[src/rtl/xb_rd_stream_arbiter_pkg.sv]
// xb_stream_pkg: shared FSM state, header layout and round-robin helpers for the read-stream arbiter
package xb_stream_pkg;
   typedef enum logic [1:0] {IDLE, HDR, BODY, DRAIN} state_e;
   localparam logic [7:0] HDR_MAGIC_DFLT = 8'hA5;
   localparam int HDR_TAG_W = 8;
   localparam int HDR_CH_W = 8;
   localparam int HDR_SEQ_OFS = HDR_TAG_W + HDR_CH_W;
   function automatic logic [3:0] rr_pick(input logic [15:0] req, input logic [3:0] ptr, input int n);
      logic [3:0] r;
      r = ptr;
      for (int k = 15; k >= 0; k--)
         if (k < n && req[(int'(ptr) + k) % n]) r = 4'((int'(ptr) + k) % n);
      return r;
   endfunction
   function automatic logic [3:0] rr_next(input logic [3:0] ptr, input int n);
      return 4'((int'(ptr) + 1) % n);
   endfunction
endpackage

[src/rtl/xb_rd_stream_arbiter_if.sv]
// xb_rd_stream_arbiter_if: source-FIFO side and host read-stream side of the arbiter
interface xb_rd_stream_arbiter_if #(parameter int N_CH = 4, parameter int DATA_W = 32);
   localparam int CW = $clog2(N_CH);
   logic [N_CH*DATA_W-1:0] ch_data_w;
   logic [N_CH-1:0]        ch_last_w;
   logic [N_CH-1:0]        ch_empty_w;
   logic [N_CH-1:0]        ch_eof_w;
   logic [N_CH-1:0]        ch_rden_w;
   logic                   user_r_open_w;
   logic                   user_r_rden_w;
   logic [DATA_W-1:0]      user_r_data_w;
   logic                   user_r_empty_w;
   logic                   user_r_eof_w;
   logic [CW-1:0]          cur_ch_w;
   modport master (
      output ch_data_w, ch_last_w, ch_empty_w, ch_eof_w, user_r_open_w, user_r_rden_w,
      input  ch_rden_w, user_r_data_w, user_r_empty_w, user_r_eof_w, cur_ch_w
   );
   modport slave (
      input  ch_data_w, ch_last_w, ch_empty_w, ch_eof_w, user_r_open_w, user_r_rden_w,
      output ch_rden_w, user_r_data_w, user_r_empty_w, user_r_eof_w, cur_ch_w
   );
endinterface

[src/rtl/xb_rd_stream_arbiter_obuf2.sv]
// xb_obuf2: 2-entry synchronous FIFO with registered (non-FWFT) read data and flush
module xb_obuf2 #(parameter int DATA_W = 32) (
   input  logic              clk,
   input  logic              rst_n,
   input  logic              flush,
   input  logic              push,
   input  logic [DATA_W-1:0] push_data,
   input  logic              pop,
   output logic              full,
   output logic              empty,
   output logic [1:0]        count,
   output logic [DATA_W-1:0] rd_data
);
   logic [DATA_W-1:0] mem_q [2];
   logic [DATA_W-1:0] mem_d [2];
   logic [DATA_W-1:0] rd_data_q, rd_data_d;
   logic              wr_ptr_q, wr_ptr_d, rd_ptr_q, rd_ptr_d;
   logic [1:0]        cnt_q, cnt_d;
   logic              pop_ok, push_ok;
   assign full    = cnt_q == 2'd2;
   assign empty   = cnt_q == 2'd0;
   assign count   = cnt_q;
   assign rd_data = rd_data_q;
   // a pop frees a slot in the same cycle, so a full buffer still accepts a push alongside a pop
   always_comb begin
      pop_ok    = pop & !empty & !flush;
      push_ok   = push & (!full | pop_ok) & !flush;
      mem_d     = mem_q;
      if (push_ok) mem_d[wr_ptr_q] = push_data;
      rd_data_d = pop_ok ? mem_q[rd_ptr_q] : rd_data_q;
      wr_ptr_d  = flush ? 1'b0 : wr_ptr_q ^ push_ok;
      rd_ptr_d  = flush ? 1'b0 : rd_ptr_q ^ pop_ok;
      cnt_d     = flush ? 2'd0 : cnt_q + {1'b0, push_ok} - {1'b0, pop_ok};
   end
   // state registers
   always_ff @(posedge clk or negedge rst_n) begin
      if (!rst_n) begin
         mem_q     <= '{default: '0};
         rd_data_q <= '0;
         wr_ptr_q  <= 1'b0;
         rd_ptr_q  <= 1'b0;
         cnt_q     <= 2'd0;
      end else begin
         mem_q     <= mem_d;
         rd_data_q <= rd_data_d;
         wr_ptr_q  <= wr_ptr_d;
         rd_ptr_q  <= rd_ptr_d;
         cnt_q     <= cnt_d;
      end
   end
endmodule

[src/rtl/xb_rd_stream_arbiter.sv]
// xb_rd_stream_arbiter: packet-atomic round-robin mux of N FWFT sources onto one Xillybus read stream
module xb_rd_stream_arbiter
   import xb_stream_pkg::*;
#(
   parameter int         N_CH      = 4,
   parameter int         DATA_W    = 32,
   parameter int         SEQ_W     = 16,
   parameter logic [7:0] HDR_MAGIC = HDR_MAGIC_DFLT
) (
   input  logic                   bus_clk_w,
   input  logic                   trn_reset_n_w,
   xb_rd_stream_arbiter_if.slave  bus
);
   localparam int CW = $clog2(N_CH);
   state_e                      state_q, state_d;
   logic [CW-1:0]               cur_ch_q, cur_ch_d, rr_q, rr_d;
   logic [N_CH-1:0][SEQ_W-1:0]  seq_q, seq_d;
   logic                        eof_q, eof_d;
   logic [N_CH-1:0]             ch_rden;
   logic                        push, open, src_valid, src_last, host_pop, space;
   logic                        ob_full, ob_empty;
   logic [1:0]                  ob_cnt;
   logic [DATA_W-1:0]           push_data, hdr, src_data;
   assign open      = bus.user_r_open_w;
   assign src_data  = bus.ch_data_w[int'(cur_ch_q)*DATA_W +: DATA_W];
   assign src_valid = !bus.ch_empty_w[cur_ch_q];
   assign src_last  = bus.ch_last_w[cur_ch_q];
   assign host_pop  = open & bus.user_r_rden_w & !ob_empty;
   assign space     = !ob_full | host_pop;
   assign bus.ch_rden_w      = ch_rden;
   assign bus.user_r_empty_w = ob_empty | !open;
   assign bus.user_r_eof_w   = eof_q;
   assign bus.cur_ch_w       = cur_ch_q;
   // header word: tag, channel id, sequence number, zero padding below
   always_comb begin
      hdr = '0;
      hdr[DATA_W-1 -: HDR_TAG_W]            = HDR_MAGIC;
      hdr[DATA_W-HDR_TAG_W-1 -: HDR_CH_W]   = 8'(cur_ch_q);
      hdr[DATA_W-HDR_SEQ_OFS-1 -: SEQ_W]    = seq_q[cur_ch_q];
   end
   // packet FSM: once a channel is chosen no other channel is popped until its last word
   always_comb begin
      state_d   = state_q;
      cur_ch_d  = cur_ch_q;
      rr_d      = rr_q;
      seq_d     = seq_q;
      ch_rden   = '0;
      push      = 1'b0;
      push_data = src_data;
      case (state_q)
         IDLE:
            if (open && |(~bus.ch_empty_w)) begin
               cur_ch_d = CW'(rr_pick(16'(~bus.ch_empty_w), 4'(rr_q), N_CH));
               state_d  = HDR;
            end
         HDR:
            if (!open) state_d = IDLE;
            else if (space) begin
               push             = 1'b1;
               push_data        = hdr;
               seq_d[cur_ch_q]  = seq_q[cur_ch_q] + 1'b1;
               state_d          = BODY;
            end
         BODY:
            if (!open) state_d = DRAIN;
            else if (src_valid && space) begin
               ch_rden[cur_ch_q] = 1'b1;
               push              = 1'b1;
               if (src_last) begin
                  rr_d    = CW'(rr_next(4'(cur_ch_q), N_CH));
                  state_d = IDLE;
               end
            end
         DRAIN:
            if (src_valid) begin
               ch_rden[cur_ch_q] = 1'b1;
               if (src_last) begin
                  rr_d    = CW'(rr_next(4'(cur_ch_q), N_CH));
                  state_d = IDLE;
               end
            end
         default: state_d = IDLE;
      endcase
      eof_d = open & (&bus.ch_eof_w) & (&bus.ch_empty_w) & (ob_cnt == 2'd0) & (state_q == IDLE);
   end
   // state registers
   always_ff @(posedge bus_clk_w or negedge trn_reset_n_w) begin
      if (!trn_reset_n_w) begin
         state_q  <= IDLE;
         cur_ch_q <= '0;
         rr_q     <= '0;
         seq_q    <= '0;
         eof_q    <= 1'b0;
      end else begin
         state_q  <= state_d;
         cur_ch_q <= cur_ch_d;
         rr_q     <= rr_d;
         seq_q    <= seq_d;
         eof_q    <= eof_d;
      end
   end
   xb_obuf2 #(.DATA_W(DATA_W)) u_obuf (
      .clk       (bus_clk_w),
      .rst_n     (trn_reset_n_w),
      .flush     (!open),
      .push      (push),
      .push_data (push_data),
      .pop       (host_pop),
      .full      (ob_full),
      .empty     (ob_empty),
      .count     (ob_cnt),
      .rd_data   (bus.user_r_data_w)
   );
endmodule

[src/flat_wrapper.sv]
// flat-port wrapper written by rule: the top's interface ports become plain ports
module xb_rd_stream_arbiter_flat import xb_stream_pkg::*;
#(
   parameter int         N_CH      = 4,
   parameter int         DATA_W    = 32,
   parameter int         SEQ_W     = 16,
   parameter logic [7:0] HDR_MAGIC = HDR_MAGIC_DFLT
)
  (bus_clk_w, trn_reset_n_w, bus_ch_data_w, bus_ch_last_w, bus_ch_empty_w, bus_ch_eof_w, bus_user_r_open_w, bus_user_r_rden_w, bus_ch_rden_w, bus_user_r_data_w, bus_user_r_empty_w, bus_user_r_eof_w, bus_cur_ch_w);
  xb_rd_stream_arbiter_if #(.N_CH(N_CH), .DATA_W(DATA_W)) bus_i ();
  input  logic bus_clk_w;
  input  logic trn_reset_n_w;
  input wire logic [$bits(bus_i.ch_data_w)-1:0] bus_ch_data_w;
  input wire logic [$bits(bus_i.ch_last_w)-1:0] bus_ch_last_w;
  input wire logic [$bits(bus_i.ch_empty_w)-1:0] bus_ch_empty_w;
  input wire logic [$bits(bus_i.ch_eof_w)-1:0] bus_ch_eof_w;
  input wire logic [$bits(bus_i.user_r_open_w)-1:0] bus_user_r_open_w;
  input wire logic [$bits(bus_i.user_r_rden_w)-1:0] bus_user_r_rden_w;
  output wire logic [$bits(bus_i.ch_rden_w)-1:0] bus_ch_rden_w;
  output wire logic [$bits(bus_i.user_r_data_w)-1:0] bus_user_r_data_w;
  output wire logic [$bits(bus_i.user_r_empty_w)-1:0] bus_user_r_empty_w;
  output wire logic [$bits(bus_i.user_r_eof_w)-1:0] bus_user_r_eof_w;
  output wire logic [$bits(bus_i.cur_ch_w)-1:0] bus_cur_ch_w;
  assign bus_i.ch_data_w = bus_ch_data_w;
  assign bus_i.ch_last_w = bus_ch_last_w;
  assign bus_i.ch_empty_w = bus_ch_empty_w;
  assign bus_i.ch_eof_w = bus_ch_eof_w;
  assign bus_i.user_r_open_w = bus_user_r_open_w;
  assign bus_i.user_r_rden_w = bus_user_r_rden_w;
  assign bus_ch_rden_w = bus_i.ch_rden_w;
  assign bus_user_r_data_w = bus_i.user_r_data_w;
  assign bus_user_r_empty_w = bus_i.user_r_empty_w;
  assign bus_user_r_eof_w = bus_i.user_r_eof_w;
  assign bus_cur_ch_w = bus_i.cur_ch_w;
  xb_rd_stream_arbiter #(.N_CH(N_CH), .DATA_W(DATA_W), .SEQ_W(SEQ_W), .HDR_MAGIC(HDR_MAGIC)) u_core (.bus_clk_w(bus_clk_w), .trn_reset_n_w(trn_reset_n_w), .bus(bus_i));
endmodule
[config.mk]
export PLATFORM = asap7
export DESIGN_NAME = xb_rd_stream_arbiter_flat
export DESIGN_NICKNAME = d
export VERILOG_FILES = /design/src/rtl/xb_rd_stream_arbiter_pkg.sv /design/src/rtl/xb_rd_stream_arbiter_if.sv /design/src/rtl/xb_rd_stream_arbiter_obuf2.sv /design/src/rtl/xb_rd_stream_arbiter.sv /design/src/flat_wrapper.sv
export SDC_FILE = /design/constraint.sdc
export NUM_CORES = 1
export LEC_CHECK = 0
export BUFFER_PORTS_ARGS = -buffer_cell BUFx2_ASAP7_75t_R
export CORE_MARGIN = 2
export CORE_UTILIZATION = 30
export CORNER = TC
export CTS_CLUSTER_DIAMETER = 10
export DETAILED_ROUTE_END_ITERATION = 8
export HOLD_SLACK_MARGIN = 15.0
export PLACE_DENSITY = 0.59
export SLEW_MARGIN = 0
export SYNTH_ARGS = -nofsm -noshare
export SYNTH_HDL_FRONTEND = slang
export SYNTH_SLANG_ARGS = --single-unit
export TNS_END_PERCENT = 50
[constraint.sdc]
# times in ps, capacitances in fF
create_clock -name bus_clk_w -period 980 [get_ports bus_clk_w]
set_input_delay 245 -clock bus_clk_w [delete_from_list [all_inputs] [get_ports bus_clk_w]]
set_output_delay 245 -clock bus_clk_w [all_outputs]
set_load 0.5 [all_outputs]
[Word level (Yosys, flattened, before mapping)]
Cells that the tools add are included.
Operators by class
  $add $sub $neg: 7
  order comparisons: 9
  eq/ne operators: 10
  shift-type cells: 1
  mux-type cells: 60
  bitwise logic cells: 22
  reduce and logical (&&, ||, !) cells: 21
Operator list (number)
  two-way mux 32 bit: 7
  bitwise mux 64 bit: 2
  variable part select 128 x 8 -> 32 bit: 1
  binary-select mux 16 bit (select 2 bit): 1
  demux 16 bit (select 2 bit): 1
  demux 32 bit (select 1 bit): 1
  two-way mux 16 bit: 2
  two-way mux 2 bit: 16
  < comparator 3 x 6 -> 1 bit (second input constant): 3
  adder 16 x 1 -> 16 bit (second input constant): 1
  two-way mux 1 bit: 16
  NOT 4 -> 16 bit: 1
  AND reduction 4 bit: 4
  two-way mux 4 bit: 3
  AND 1 bit: 10
  binary-select mux 1 bit (select 3 bit): 3
  case mux 2 bit (4 select lines): 1
  case mux 4 bit (2 select lines): 1
  binary-select mux 1 bit (select 2 bit): 3
  equality test 2 bit (second input constant): 3
  inequality test 3 x 2 -> 1 bit (second input constant): 2
  OR reduction 2 bit: 3
  < comparator 2 x 5 -> 1 bit (second input constant): 1
  adder 2 x 1 -> 2 bit (second input constant): 2
  25 further kinds: 42
Word-level totals
  flip-flop bits (word level): 171
  bits of input ports: 144

[Longest topological paths before layout]
Gate-level depths: netlist of run 1.
  depth in word-level cells: 13
  mapped depth: 11

[Modules after synthesis]
Synthesis of run 1 repeated with hierarchy kept, for this count alone.
Second synthesis, totals
  cells, all modules: 1256
  area total of the unflattened synthesis: 166.504 µm²
By module, submodules not included
  xb_rd_stream_arbiter: times used 1, cells each 737, area an instance 93.312 µm², seq. area each 26.915 µm²
  xb_obuf2: times used 1, cells each 519, area an instance 73.192 µm², seq. area each 37.908 µm²

[Least setup slack after synthesis of run 1]
OpenSTA, ideal clock, no wires.
  path type: in2out
  from: in bus_user_r_open_w
  to: out bus_ch_rden_w[0]
  data arrival time: 377.0 ps
  data required time: 735.0 ps
  path slack: 358.0 ps
  stages on the path: 5
  path buffers: 1
  cells stage by stage: BUFx2 > OAI21x1 > AND2x2 > NOR3x1 > AND3x1
On the way
  longest elaborated chain between the ends: 7
Ends and longest elaborated chain
  start: declaration: line flat_wrapper.sv:17  | input wire logic [$bits(bus_i.user_r_open_w)-1:0] bus_user_r_open_w;
  AND 1 bit (2 in series): line xb_rd_stream_arbiter.sv:28  | assign host_pop = open & bus.user_r_rden_w & !ob_empty;
  bitwise OR 1 bit: line xb_rd_stream_arbiter.sv:29  | assign space = !ob_full | host_pop;
  logical AND 1 bit: line xb_rd_stream_arbiter.sv:66  | else if (src_valid && space) begin
  two-way mux 4 bit: line xb_rd_stream_arbiter.sv:66
  two-way mux 4 bit *: line xb_rd_stream_arbiter.sv:65  | if (!open) state_d = DRAIN;
  case mux 4 bit (2 select lines) *: line xb_rd_stream_arbiter.sv:50  | case (state_q)
  end: declaration: line flat_wrapper.sv:19  | output wire logic [$bits(bus_i.ch_rden_w)-1:0] bus_ch_rden_w;
Every way passes the cells marked *; elsewhere a longest branch is shown, timed or not.

[Worst setup path after layout of run 1]
  from: in bus_user_r_rden_w
  to: out bus_ch_rden_w[3]
On the way
  longest elaborated chain between the ends: 7
Ends and longest elaborated chain
  start: declaration: line flat_wrapper.sv:18  | input wire logic [$bits(bus_i.user_r_rden_w)-1:0] bus_user_r_rden_w;
  AND 1 bit (2 in series): line xb_rd_stream_arbiter.sv:28
  bitwise OR 1 bit: line xb_rd_stream_arbiter.sv:29
  logical AND 1 bit: line xb_rd_stream_arbiter.sv:66
  two-way mux 4 bit: line xb_rd_stream_arbiter.sv:66
  two-way mux 4 bit: line xb_rd_stream_arbiter.sv:65
  case mux 4 bit (2 select lines): line xb_rd_stream_arbiter.sv:50
Every way passes these cells.

==> results by group, run 1 <==
STA
  • RSZ-0062 raised after global routing: false
  • Clock skew: 9.38 ps
  • Minimum clock period: 678 ps
  • Setup Viol. Count Final: 0
  • Max-slew violations: 0
  • Setup TNS: 0 ps
  • Final period utilization: 69.2%
  • Top achievable clock speed: 1.47 GHz
  • Final hold vios: 0
  • Worst slew pin tran: 295 ps
  • Smallest hold slack: 55.6 ps
  • Max-slew headroom: 7.88%

Final layout
  • Final Instance Area: 187 sq um
  • Antenna cells: 0
  • Multi-input logic area: 81.7 sq um
  • Area grow syn2layout: 17.6%
  • Share of cells above drive strength 1: 39.1%
  • Final Util: 35.9%
  • Final nets: 1604
  • Sequential Area: 64.8 sq um
  • FILL cells: 2485

Status
  • Outcome: completed

Synth
  • Post-synthesis sequential area ratio: 40.6%
  • Mapped Cells: 1163
  • Ys Warns: 1
  • Yosys reg bits: 171
  • Mean post-synth cell area: 0.137 sq um
  • Mapped Area: 160 sq um
  • Main synth FF type: DFFASRHQNx1
  • Ys async rst share: 100%
  • Cell variety after synth: 38

Floorplan
  • # rows: 84
  • IO Count: 184
  • Die area: 732 sq um
  • Die Y: 27.1 um
  • Core area: 522 sq um
  • Starting Density: 30.6%
  • Chip width: 27.1 um

Power
  • Max IR drop VDD: 2160 uV
  • Pwr Density: 7210 mW/mm^2
  • Leakage Power: 129 nW

Min path
  • Hold Crit Class: reg2reg

CTS
  • Root Driver: BUFx8
  • Max H-tree Level: 4
  • Post-CTS sizing: 0
  • CTS buffer count: 17
  • Post-CTS Setup Bufs: 0
  • Worst-skew pair later-pin latency: 84 ps
  • Maximum clock path buffer count: 2
  • Reg clk slew, reported paths: 14 ps
  • Cts hold-fix bufs: 0
  • Clock Sinks: 171
  • TritonCTS clock tree: built

Critical path
  • CP Class: in2out
  • CP max FO: 5
  • Critical Path AT: 433 ps
  • R2R Setup Slk: 407 ps
  • CP Capture Type: output port
  • Crit start category: input port
  • Worst Path Required: 735 ps

Drt
  • DRC: 0
  • Vias: 11700
  • Post-Route WL: 4.02 mm
  • Initial drt markers: 269
  • Per-cell routed wire length: 2.45 um
  • M4 WL post-DR: 297 um
  • Vias/cell: 7.13
  • M2 WL: 1.61 mm
  • DR WL M3: 1.84 mm
  • Number of routed nets with antenna violations: 0
  • TritonRoute pass-1 iters: 4

GRT
  • GRT Residual Overflow: 0
  • Vias in the first global route: 10400
  • First-pass GRT wire length: 6.03 mm
  • Total track usage: 6.51%
  • Largest net degree at the start of global routing: 137

Place
  • Post-DP HPWL: 2.90 mm
  • Final GP Congestion: 0.562
  • # port buffers: 183
  • DP Area: 179 sq um

Flow run
  • MaxCap Viol Count: 0
## sequential cells by signal, indices dropped and copies added, names as in the netlist
register / count
u_core.rr_q: 2
u_core.bus.cur_ch_w: 2
u_core.state_q: 2
u_core.seq_q: 64
u_core.bus.user_r_eof_w: 1
u_core.u_obuf.wr_ptr_q: 1
u_core.u_obuf.rd_data: 32
u_core.u_obuf.mem_q: 64
u_core.u_obuf.count: 2
u_core.u_obuf.rd_ptr_q: 1
## synthesized netlist by cell type (5+ instances only)
master	count	area, sq um
OA211x2	96	11.2
AND4x1	5	0.510
AO22x1	12	1.57
OA21x2	59	6.02
NOR2x1	31	2.71
AND3x1	17	1.49
INVx1	135	5.90
BUFx3	14	1.22
AO21x1	112	9.80
OR2x2	22	1.92
NAND2x1	142	12.4
BUFx2	63	4.59
AOI21x1	43	5.02
BUFx6f	5	0.729
OAI21x1	13	1.52
AO22x2	10	1.46
OR4x1	5	0.510
AO211x2	29	6.77
AND5x1	5	0.583
XNOR2x2	7	1.12
AOI211x1	8	1.40
OR3x1	19	1.66
DFFASRHQNx1	171	64.8
AND2x2	110	9.62
## placed cells by master, fill, tap and decap left out, types with 5 or more instances in the layout
master	instances
BUFx2	182
DFFASRHQNx1	171
TIEHIx1	171
NAND2x1	142
INVx1	134
AO21x1	112
AND2x2	110
OA211x2	96
OA21x2	59
AOI21x1	43
NOR2x1	31
AO211x2	29
OR2x2	22
OR3x1	19
AND3x1	17
BUFx16f	16
OAI21x1	13
AO22x1	12
AO22x2	10
AOI211x1	8
BUFx3	8
XNOR2x2	7
AND4x1	5
AND5x1	5
OR4x1	5
## metal layers
layer  global-route usage, %  part of all wire (%)  vias up
M7                         0                     0        -
M6                         0                     0        2
M5                      2.72                   6.7        4
M4                      1.98                   7.4      186
M3                      12.1                    46      588
M2                      15.2                    40     6559
M1                         -                     -     4356
## final timing paths
check / from / endpoint / depth (start not counted)
worst max-delay path: bus_user_r_rden_w / bus_ch_rden_w[3] / 7
worst min-delay path: u_core.seq_q[2] / u_core.seq_q[2] / 1
worst max register to register: u_core.bus.cur_ch_w[0] / u_core.seq_q[63] / 7
worst min register to register: u_core.seq_q[2] / u_core.seq_q[2] / 1
max in group asynchronous: trn_reset_n_w / u_core.u_obuf.rd_data[29] / 2
min in group asynchronous: trn_reset_n_w / u_core.bus.cur_ch_w[1] / 1
## worst max-delay path, stage by stage
cell,delay (ps)
BUFx2,22
OR2x2,28
OAI21x1,28
AND2x2,34
NOR3x1,25
AND2x2,29
BUFx2,19
## final cells by class
class                   count  share of cell area [%]
well taps                 168                    2.61
inverters                 137                    3.23
multi-input cells         769                    43.6
clock inverters            12                    1.20
clock buffers              20                    3.16
flip-flops and latches    171                    34.6
repair buffers            193                    7.67
tie cells                 171                    3.99
## stage by stage
stage               total power, mW  setup slack, ps  std cells
floorplan                      1.01              358       1333
global placement               1.11              305       1609
detailed placement             1.12              304       1609
CTS                            1.36              293       1641
global route                   1.41              278       1641
finish                         1.35              302       1641
## where the power goes
part | total, mW | switching [mW] | leakage (nW) | internal, mW
sequential | 0.412 | 0.0666 | 30.8 | 0.345
combinational | 0.702 | 0.361 | 87.0 | 0.340
clock | 0.238 | 0.101 | 11.2 | 0.137
## kinds of logic (layout without fill, tap and decap cells)
logic type	Yosys count	count (layout)	share of synthesized area, %
DFF	171	171	40.6
xor gates and xnor gates	11	11	1.11
AOI/OAI and AO/OA	400	400	30.2
other	1	171	0.0274
and+or+nand+nor	358	358	19.9
buffers and inverters	222	362	8.12
Note: power is estimated with default switching activity, not from simulation.
==> inputs of run 2 (changes only) <==
--- a/config.mk
+++ b/config.mk
@@ -5,6 +5,7 @@
 export SDC_FILE = /design/constraint.sdc
 export NUM_CORES = 1
 export LEC_CHECK = 0
+export ABC_AREA = 1
 export BUFFER_PORTS_ARGS = -buffer_cell BUFx2_ASAP7_75t_R
 export CORE_MARGIN = 2
 export CORE_UTILIZATION = 30
==> constraint.sdc (replaced) <==
# times in ps, capacitances in fF
create_clock -name bus_clk_w -period 656 [get_ports bus_clk_w]
set_input_delay 164 -clock bus_clk_w [delete_from_list [all_inputs] [get_ports bus_clk_w]]
set_output_delay 164 -clock bus_clk_w [all_outputs]
set_load 0.5 [all_outputs]
==> run 2 against run 1 <==
Compared with the run above:
- sequential cell count unchanged
- global-route usage rose by 0.26 points
- first-iteration DRC count is 20% lower
- critical endpoint is now bus_ch_rden_w[0]
==> results by group, run 2 <==
Status
  • Outcome: completed (unchanged)

Final layout
  • Final nets: 1551 (was 1604)
  • Most frequent cells in the layout: BUFx2 (182), DFFASRHQNx1 (171), TIEHIx1 (171), NAND2x1 (126), INVx1 (123) (was BUFx2 (182), DFFASRHQNx1 (171), TIEHIx1 (171), NAND2x1 (142), INVx1 (134))
  • Share of cells above drive strength 1: 30.8% (was 39.1%)
  • Most common cell after layout, fill and taps aside: BUFx2 (unchanged)
  • Area grow syn2layout: 19.0% (was 17.6%)
  • Final Util: 36.4% (was 35.9%)
  • Final std cells w/o fill: 1584 (was 1641)
  • Antenna cells: 0 (unchanged)

Critical path
  • RR Startpoint: u_core.bus.cur_ch_w[0] (unchanged)
  • R2R Setup Slk: 145 ps (was 407 ps)
  • Worst path cell trace: INVx13 -> NAND2x1 -> AO21x1 -> AND5x1 -> AND2x2 -> BUFx2 (was BUFx2 -> OR2x2 -> OAI21x1 -> AND2x2 -> NOR3x1 -> AND2x2 -> BUFx2)
  • Worst path depth: 6 (was 7)
  • Delay-heaviest family, CP: flip-flops (was simple AND/OR/NAND/NOR gates)
  • Slowest-stage cell, CP: DFFASRHQNx1 (was AND2x2)
  • Critical Path AT: 413 ps (was 433 ps)
  • Delay of the slowest cell on the worst path: 128 ps (was 34 ps)
  • CP max FO: 27 (was 5)
  • Reg2reg end: u_core.seq_q[41] (was u_core.seq_q[63])
  • CP Capture Type: output port (unchanged)
  • Bufs and invs on worst path: 2 (unchanged)
  • Crit path to: bus_ch_rden_w[0] (was bus_ch_rden_w[3])
  • R2r worst-path depth: 8 (was 7)
  • CP Class: reg2out (was in2out)
  • Crit path from: u_core.bus.cur_ch_w[0] (was bus_user_r_rden_w)
  • Crit start category: flop (was input port)
  • Worst Path Required: 492 ps (was 735 ps)

Drt
  • Vias/cell: 7.03 (was 7.13)
  • Vias: 11100 (was 11700)
  • Per-cell routed wire length: 2.50 um (was 2.45 um)
  • TritonRoute pass-1 iters: 4 (unchanged)
  • DRC: 0 (unchanged)
  • Initial drt markers: 215 (was 269)
  • Number of routed nets with antenna violations: 0 (unchanged)
  • Post-Route WL: 3.97 mm (was 4.02 mm)

Synth
  • Ys Warns: 1 (unchanged)
  • Yosys reg bits: 171 (unchanged)
  • Mapped Cells: 1082 (was 1163)
  • Cell variety after synth: 39 (was 38)
  • Synth top area cells: DFFASRHQNx1 (43%), NAND2x1 (7.3%), AO22x1 (5.3%) (was DFFASRHQNx1 (41%), NAND2x1 (7.8%), OA211x2 (7.0%))
  • Post-synthesis sequential area ratio: 42.7% (was 40.6%)
  • Post-synth top area share: 42.7% (was 40.6%)
  • Post-synth top cells: DFFASRHQNx1 (171), NAND2x1 (126), INVx1 (123) (was DFFASRHQNx1 (171), NAND2x1 (142), INVx1 (135))
  • Mapped Area: 152 sq um (was 160 sq um)
  • Ys async rst share: 100% (unchanged)
  • Main synth FF type: DFFASRHQNx1 (unchanged)
  • Yosys top cell by area: DFFASRHQNx1 (unchanged)
  • Mean post-synth cell area: 0.140 sq um (was 0.137 sq um)
  • Count leader, synth: DFFASRHQNx1 (unchanged)

CTS
  • Worst-skew pair later-pin latency: 86 ps (was 84 ps)
  • Maximum clock path buffer count: 2 (unchanged)
  • Reg clk slew, reported paths: 14 ps (about the same)
  • Post-CTS Setup Bufs: 0 (unchanged)
  • Max H-tree Level: 4 (unchanged)
  • Post-CTS sizing: 0 (unchanged)
  • TritonCTS clock tree: built (unchanged)
  • Clock Sinks: 171 (unchanged)
  • Root Driver: BUFx8 (unchanged)
  • CTS buffer count: 17 (unchanged)
  • Cts hold-fix bufs: 0 (unchanged)

Power
  • Leakage Power: 121 nW (was 129 nW)
  • Combinational power share: 53.6% (was 51.9%)
  • Sw frac: 42.7% (was 39.1%)
  • NetSw: 893 uW (was 529 uW)
  • Clk pwr share: 16.6% (was 17.6%)
  • Pwr Density: 11600 mW/mm^2 (was 7210 mW/mm^2)
  • Cell-internal power: 1.20 mW (was 822 uW)
  • Flop pwr share: 29.8% (was 30.5%)
  • Max IR drop VDD: 2790 uV (was 2160 uV)

GRT
  • First-pass GRT wire length: 5.92 mm (was 6.03 mm)
  • Vias in the first global route: 10100 (was 10400)
  • Largest net degree at the start of global routing: 73 (was 137)
  • Total track usage: 6.77% (was 6.51%)
  • GRT Residual Overflow: 0 (unchanged)

Floorplan
  • Chip width: 26.5 um (was 27.1 um)
  • Core area: 496 sq um (was 522 sq um)
  • Die area: 702 sq um (was 732 sq um)
  • Die Y: 26.5 um (was 27.1 um)
  • IO Count: 184 (unchanged)
  • # rows: 82 (was 84)
  • Starting Density: 30.6% (about the same)

STA
  • Final period utilization: 88.0%
  • Final hold vios: 0 (unchanged)
  • RSZ-0062 raised after global routing: false (unchanged)
  • Minimum clock period: 577 ps
  • Worst slew pin tran: 251 ps (was 295 ps)
  • Top achievable clock speed: 1.73 GHz
  • Setup ws final: 78.8 ps (was 302 ps)
  • Max-slew violations: 0 (unchanged)
  • Max-slew headroom: 21.7% (was 7.88%)
  • Setup TNS: 0 ps (unchanged)
  • Clock skew: 13.5 ps (was 9.38 ps)
  • Setup Viol. Count Final: 0 (unchanged)

Place
  • Final GP Congestion: 0.550 (was 0.562)
  • Post-DP HPWL: 2.95 mm (was 2.90 mm)
  • Post-Place Worst Slack: 119 ps (was 304 ps)
  • Dpl cells: 1552 (was 1609)
  • # port buffers: 183 (unchanged)

Flow run
  • MaxCap Viol Count: 0 (unchanged)

Min path
  • Hold Crit Class: reg2reg (unchanged)
[run 2: cell type report]
| cell class | instances | area (sq um) |
|---|---|---|
| well taps | 164 | 4.78 |
| clock inverters | 12 | 1.69 |
| repair buffers | 203 | 15.4 |
| tie cells | 171 | 7.48 |
| fillers | 2438 | 315 |
| clock buffers | 20 | 5.89 |
| multi-input cells | 712 | 74.7 |
| flip-flops and latches | 171 | 64.8 |
| inverters | 131 | 6.04 |
[run 2: cell families after synthesis]
logic type      share of synthesized area, %
buf+inv                                 8.10
compound gates                          28.1
xor+xnor                                1.06
flops                                   42.7
simple gates                            20.0
other cells                           0.0288
[run 2: metal layers]
layer  global-route usage [%]  wire [um]
M6                          0          0
M2                       16.0       1610
M5                       2.97        268
M7                          0          0
M4                       1.90        303
M3                       12.5       1780
[run 2: how the worst min path moves through the flow]
stage	endpoint	from	slack [ps]	cells past startpoint
after CTS	u_core.seq_q[16]	u_core.seq_q[16]	59	1
after detailed placement	u_core.seq_q[16]	u_core.seq_q[16]	59	1
after floorplan	u_core.seq_q[16]	u_core.seq_q[16]	57	1
final	u_core.seq_q[16]	u_core.seq_q[16]	60	1
after global placement	u_core.seq_q[16]	u_core.seq_q[16]	59	1
after global routing	u_core.seq_q[16]	u_core.seq_q[16]	61	1
[run 2: per-stage QoR]
stage               area [sq um]  hold slack, ps  power [mW]
finish                       181            60.0        2.09
global placement             173            59.3        1.75
detailed placement           173            59.1        1.76
floorplan                    159            56.8        1.60
global route                 181            61.1        2.18
CTS                          181            59.2        2.10
[run 2: power groups by stage]
stage	logic (mW)	registers (mW)	clock network, mW
CTS	1.13	0.624	0.352
finish	1.12	0.624	0.348
floorplan	0.989	0.609	0
global route	1.18	0.632	0.362
global placement	1.12	0.629	0
detailed placement	1.13	0.630	0
==> inputs of run 3 (changes only) <==
--- a/config.mk
+++ b/config.mk
@@ -6,14 +6,14 @@
 export NUM_CORES = 1
 export LEC_CHECK = 0
 export ABC_AREA = 1
-export BUFFER_PORTS_ARGS = -buffer_cell BUFx2_ASAP7_75t_R
 export CORE_MARGIN = 2
 export CORE_UTILIZATION = 30
 export CORNER = TC
 export CTS_CLUSTER_DIAMETER = 10
 export DETAILED_ROUTE_END_ITERATION = 8
+export DONT_BUFFER_PORTS = 1
 export HOLD_SLACK_MARGIN = 15.0
-export PLACE_DENSITY = 0.59
+export PLACE_DENSITY = 0.56
 export SLEW_MARGIN = 0
 export SYNTH_ARGS = -nofsm -noshare
 export SYNTH_HDL_FRONTEND = slang
==> run 3 against run 2 <==
Compared with the run above:
- sequential power about the same
- core utilization down 2.7 points
- hold slack worse by 3.2 ps
- non-clock buffer count down 187
- sequential share of layout area up 2.9 points
- clock skew down 5.0 ps
- die area unchanged
- fmax down 0.22%
==> results by group, run 3 (synthesis gave the netlist of run 2 again) <==
Drt
  • Number of routed nets with antenna violations: 0 (unchanged)
  • Vias/cell: 7.29 (was 7.03)
  • DRC: 0 (unchanged)
  • TritonRoute pass-1 iters: 4 (unchanged)
  • Per-cell routed wire length: 2.70 um (was 2.50 um)
  • M2 WL: 1.50 mm (was 1.61 mm)
  • DR WL M3: 1.71 mm (was 1.78 mm)
  • Vias: 10200 (was 11100)
  • Initial drt markers: 180 (was 215)
  • M4 WL post-DR: 307 um (was 303 um)
  • Post-Route WL: 3.77 mm (was 3.97 mm)

Critical path
  • CP max FO: 44 (was 27)
  • Delay-heaviest family, CP: simple AND/OR/NAND/NOR gates (was flip-flops)
  • CP Capture Type: output port (unchanged)
  • CP Class: reg2out (unchanged)
  • Slowest-stage cell, CP: DFFASRHQNx1 (unchanged)
  • Crit start category: flop (unchanged)
  • Critical Path AT: 414 ps (was 413 ps)
  • Delay of the slowest cell on the worst path: 110 ps (was 128 ps)
  • Bufs and invs on worst path: 1 (was 2)
  • Worst Path Required: 492 ps (about the same)
  • Worst path cell trace: INVx3 -> NOR2x2 -> AND2x2 (was INVx13 -> NAND2x1 -> AO21x1 -> AND5x1 -> AND2x2 -> BUFx2)

GRT
  • First-pass GRT wire length: 5.57 mm (was 5.92 mm)
  • Vias in the first global route: 9129 (was 10100)
  • Total track usage: 6.41% (was 6.77%)
  • Largest net degree at the start of global routing: 172 (was 73)
  • GRT Residual Overflow: 0 (unchanged)

CTS
  • Reg clk slew, reported paths: 16 ps (was 14 ps)
  • Maximum clock path buffer count: 2 (unchanged)
  • Max H-tree Level: 4 (unchanged)
  • Worst-skew pair later-pin latency: 81 ps (was 86 ps)
  • CTS buffer count: 17 (unchanged)
  • Post-CTS sizing: 0 (unchanged)
  • Root Driver: BUFx8 (unchanged)
  • Cts hold-fix bufs: 0 (unchanged)
  • TritonCTS clock tree: built (unchanged)
  • Clock Sinks: 171 (unchanged)
  • Post-CTS Setup Bufs: 0 (unchanged)

Final layout
  • Sequential Area: 64.8 sq um (unchanged)
  • Area grow syn2layout: 10.1% (was 19.0%)
  • Final std cells w/o fill: 1397 (was 1584)
  • Final Util: 33.7% (was 36.4%)
  • Antenna cells: 0 (unchanged)
  • Most frequent cells in the layout: DFFASRHQNx1 (171), TIEHIx1 (171), NAND2x1 (126), INVx1 (122), AO21x1 (87) (was BUFx2 (182), DFFASRHQNx1 (171), TIEHIx1 (171), NAND2x1 (126), INVx1 (123))
  • Final Instance Area: 167 sq um (was 181 sq um)
  • FILL cells: 2277 (was 2438)
  • Final nets: 1364 (was 1551)
  • Share of cells above drive strength 1: 20.4% (was 30.8%)
  • Multi-input logic area: 74.7 sq um (unchanged)

Power
  • Leakage Power: 107 nW (was 121 nW)
  • Pwr Density: 12200 mW/mm^2 (was 11600 mW/mm^2)
  • Max IR drop VDD: 2290 uV (was 2790 uV)
  • Overall power: 2.04 mW (was 2.09 mW)

Floorplan
  • Starting Density: 30.6% (unchanged)
  • Chip width: 26.5 um (unchanged)
  • Die area: 702 sq um (unchanged)
  • # rows: 82 (unchanged)
  • Die Y: 26.5 um (unchanged)
  • Core area: 496 sq um (unchanged)
  • IO Count: 184 (unchanged)

STA
  • Minimum clock period: 578 ps (was 577 ps)
  • Final period utilization: 88.2% (was 88.0%)
  • Top achievable clock speed: 1.73 GHz (about the same)
  • Clock skew: 8.53 ps (was 13.5 ps)
  • Final hold vios: 0 (unchanged)
  • RSZ-0062 raised after global routing: false (unchanged)
  • Setup Viol. Count Final: 0 (unchanged)
  • Setup TNS: 0 ps (unchanged)
  • Max-slew headroom: 25.8% (was 21.7%)
  • Max-slew violations: 0 (unchanged)
  • Worst slew pin tran: 237 ps (was 251 ps)

Place
  • Final GP Congestion: 0.553 (was 0.550)
  • Dpl cells: 1364 (was 1552)
  • # port buffers: 0 (was 183)
  • DP Area: 159 sq um (was 173 sq um)
  • Post-DP HPWL: 2.74 mm (was 2.95 mm)

Status
  • Outcome: completed (unchanged)

Flow run
  • MaxCap Viol Count: 0 (unchanged)

Min path
  • Hold Crit Class: in2async (was reg2reg)
==> run 3: changes by cell type in the layout (fill, tap and decap cells not counted), sizes merged <==
cell,change
BUF,-185
INV,-2
==> run 3: through the flow <==
stage	hold WS, ps	setup WS (ps)
final	56.8	77.6
after global routing	53.4	58.0
after CTS	59.4	71.6
after detailed placement	58.6	137
after global placement	60.4	139
after floorplan	56.8	184
==> run 3: layout make-up <==
class / instances / area share, %
clock buffers: 22 / 3.71
clock inverters: 10 / 0.802
inverters: 131 / 3.62
multi-input cells: 712 / 44.7
flip-flops and latches: 171 / 38.8
well taps: 164 / 2.86
tie cells: 171 / 4.47
repair buffers: 16 / 1.08
==> run 3: per-layer routing <==
metal  part of all wire [%]  GRT usage (%)
M2                       40           15.0
M3                       45           11.8
M4                      8.1           1.97
M5                      6.8           2.76
M6                        0              0
M7                        0              0
==> run 3: worst paths after layout <==
check	start	end	cells past startpoint	slack, ps
worst max-delay path	u_core.bus.cur_ch_w[1]	bus_ch_rden_w[1]	3	78
worst min-delay path	trn_reset_n_w	u_core.u_obuf.mem_q[25]	0	57
worst max register to register	u_core.bus.cur_ch_w[1]	u_core.seq_q[47]	9	144
worst min register to register	u_core.seq_q[16]	u_core.seq_q[16]	1	60
max in group asynchronous	trn_reset_n_w	u_core.seq_q[54]	1	497
min in group bus_clk_w	u_core.seq_q[16]	u_core.seq_q[16]	1	60
==> run 3: power breakdown <==
| part | switching (mW) | internal (mW) | total [mW] |
|---|---|---|---|
| Clock | 0.138 | 0.207 | 0.344 |
| Sequential | 0.0985 | 0.526 | 0.624 |
| Combinational | 0.634 | 0.438 | 1.07 |
| Total | 0.870 | 1.17 | 2.04 |
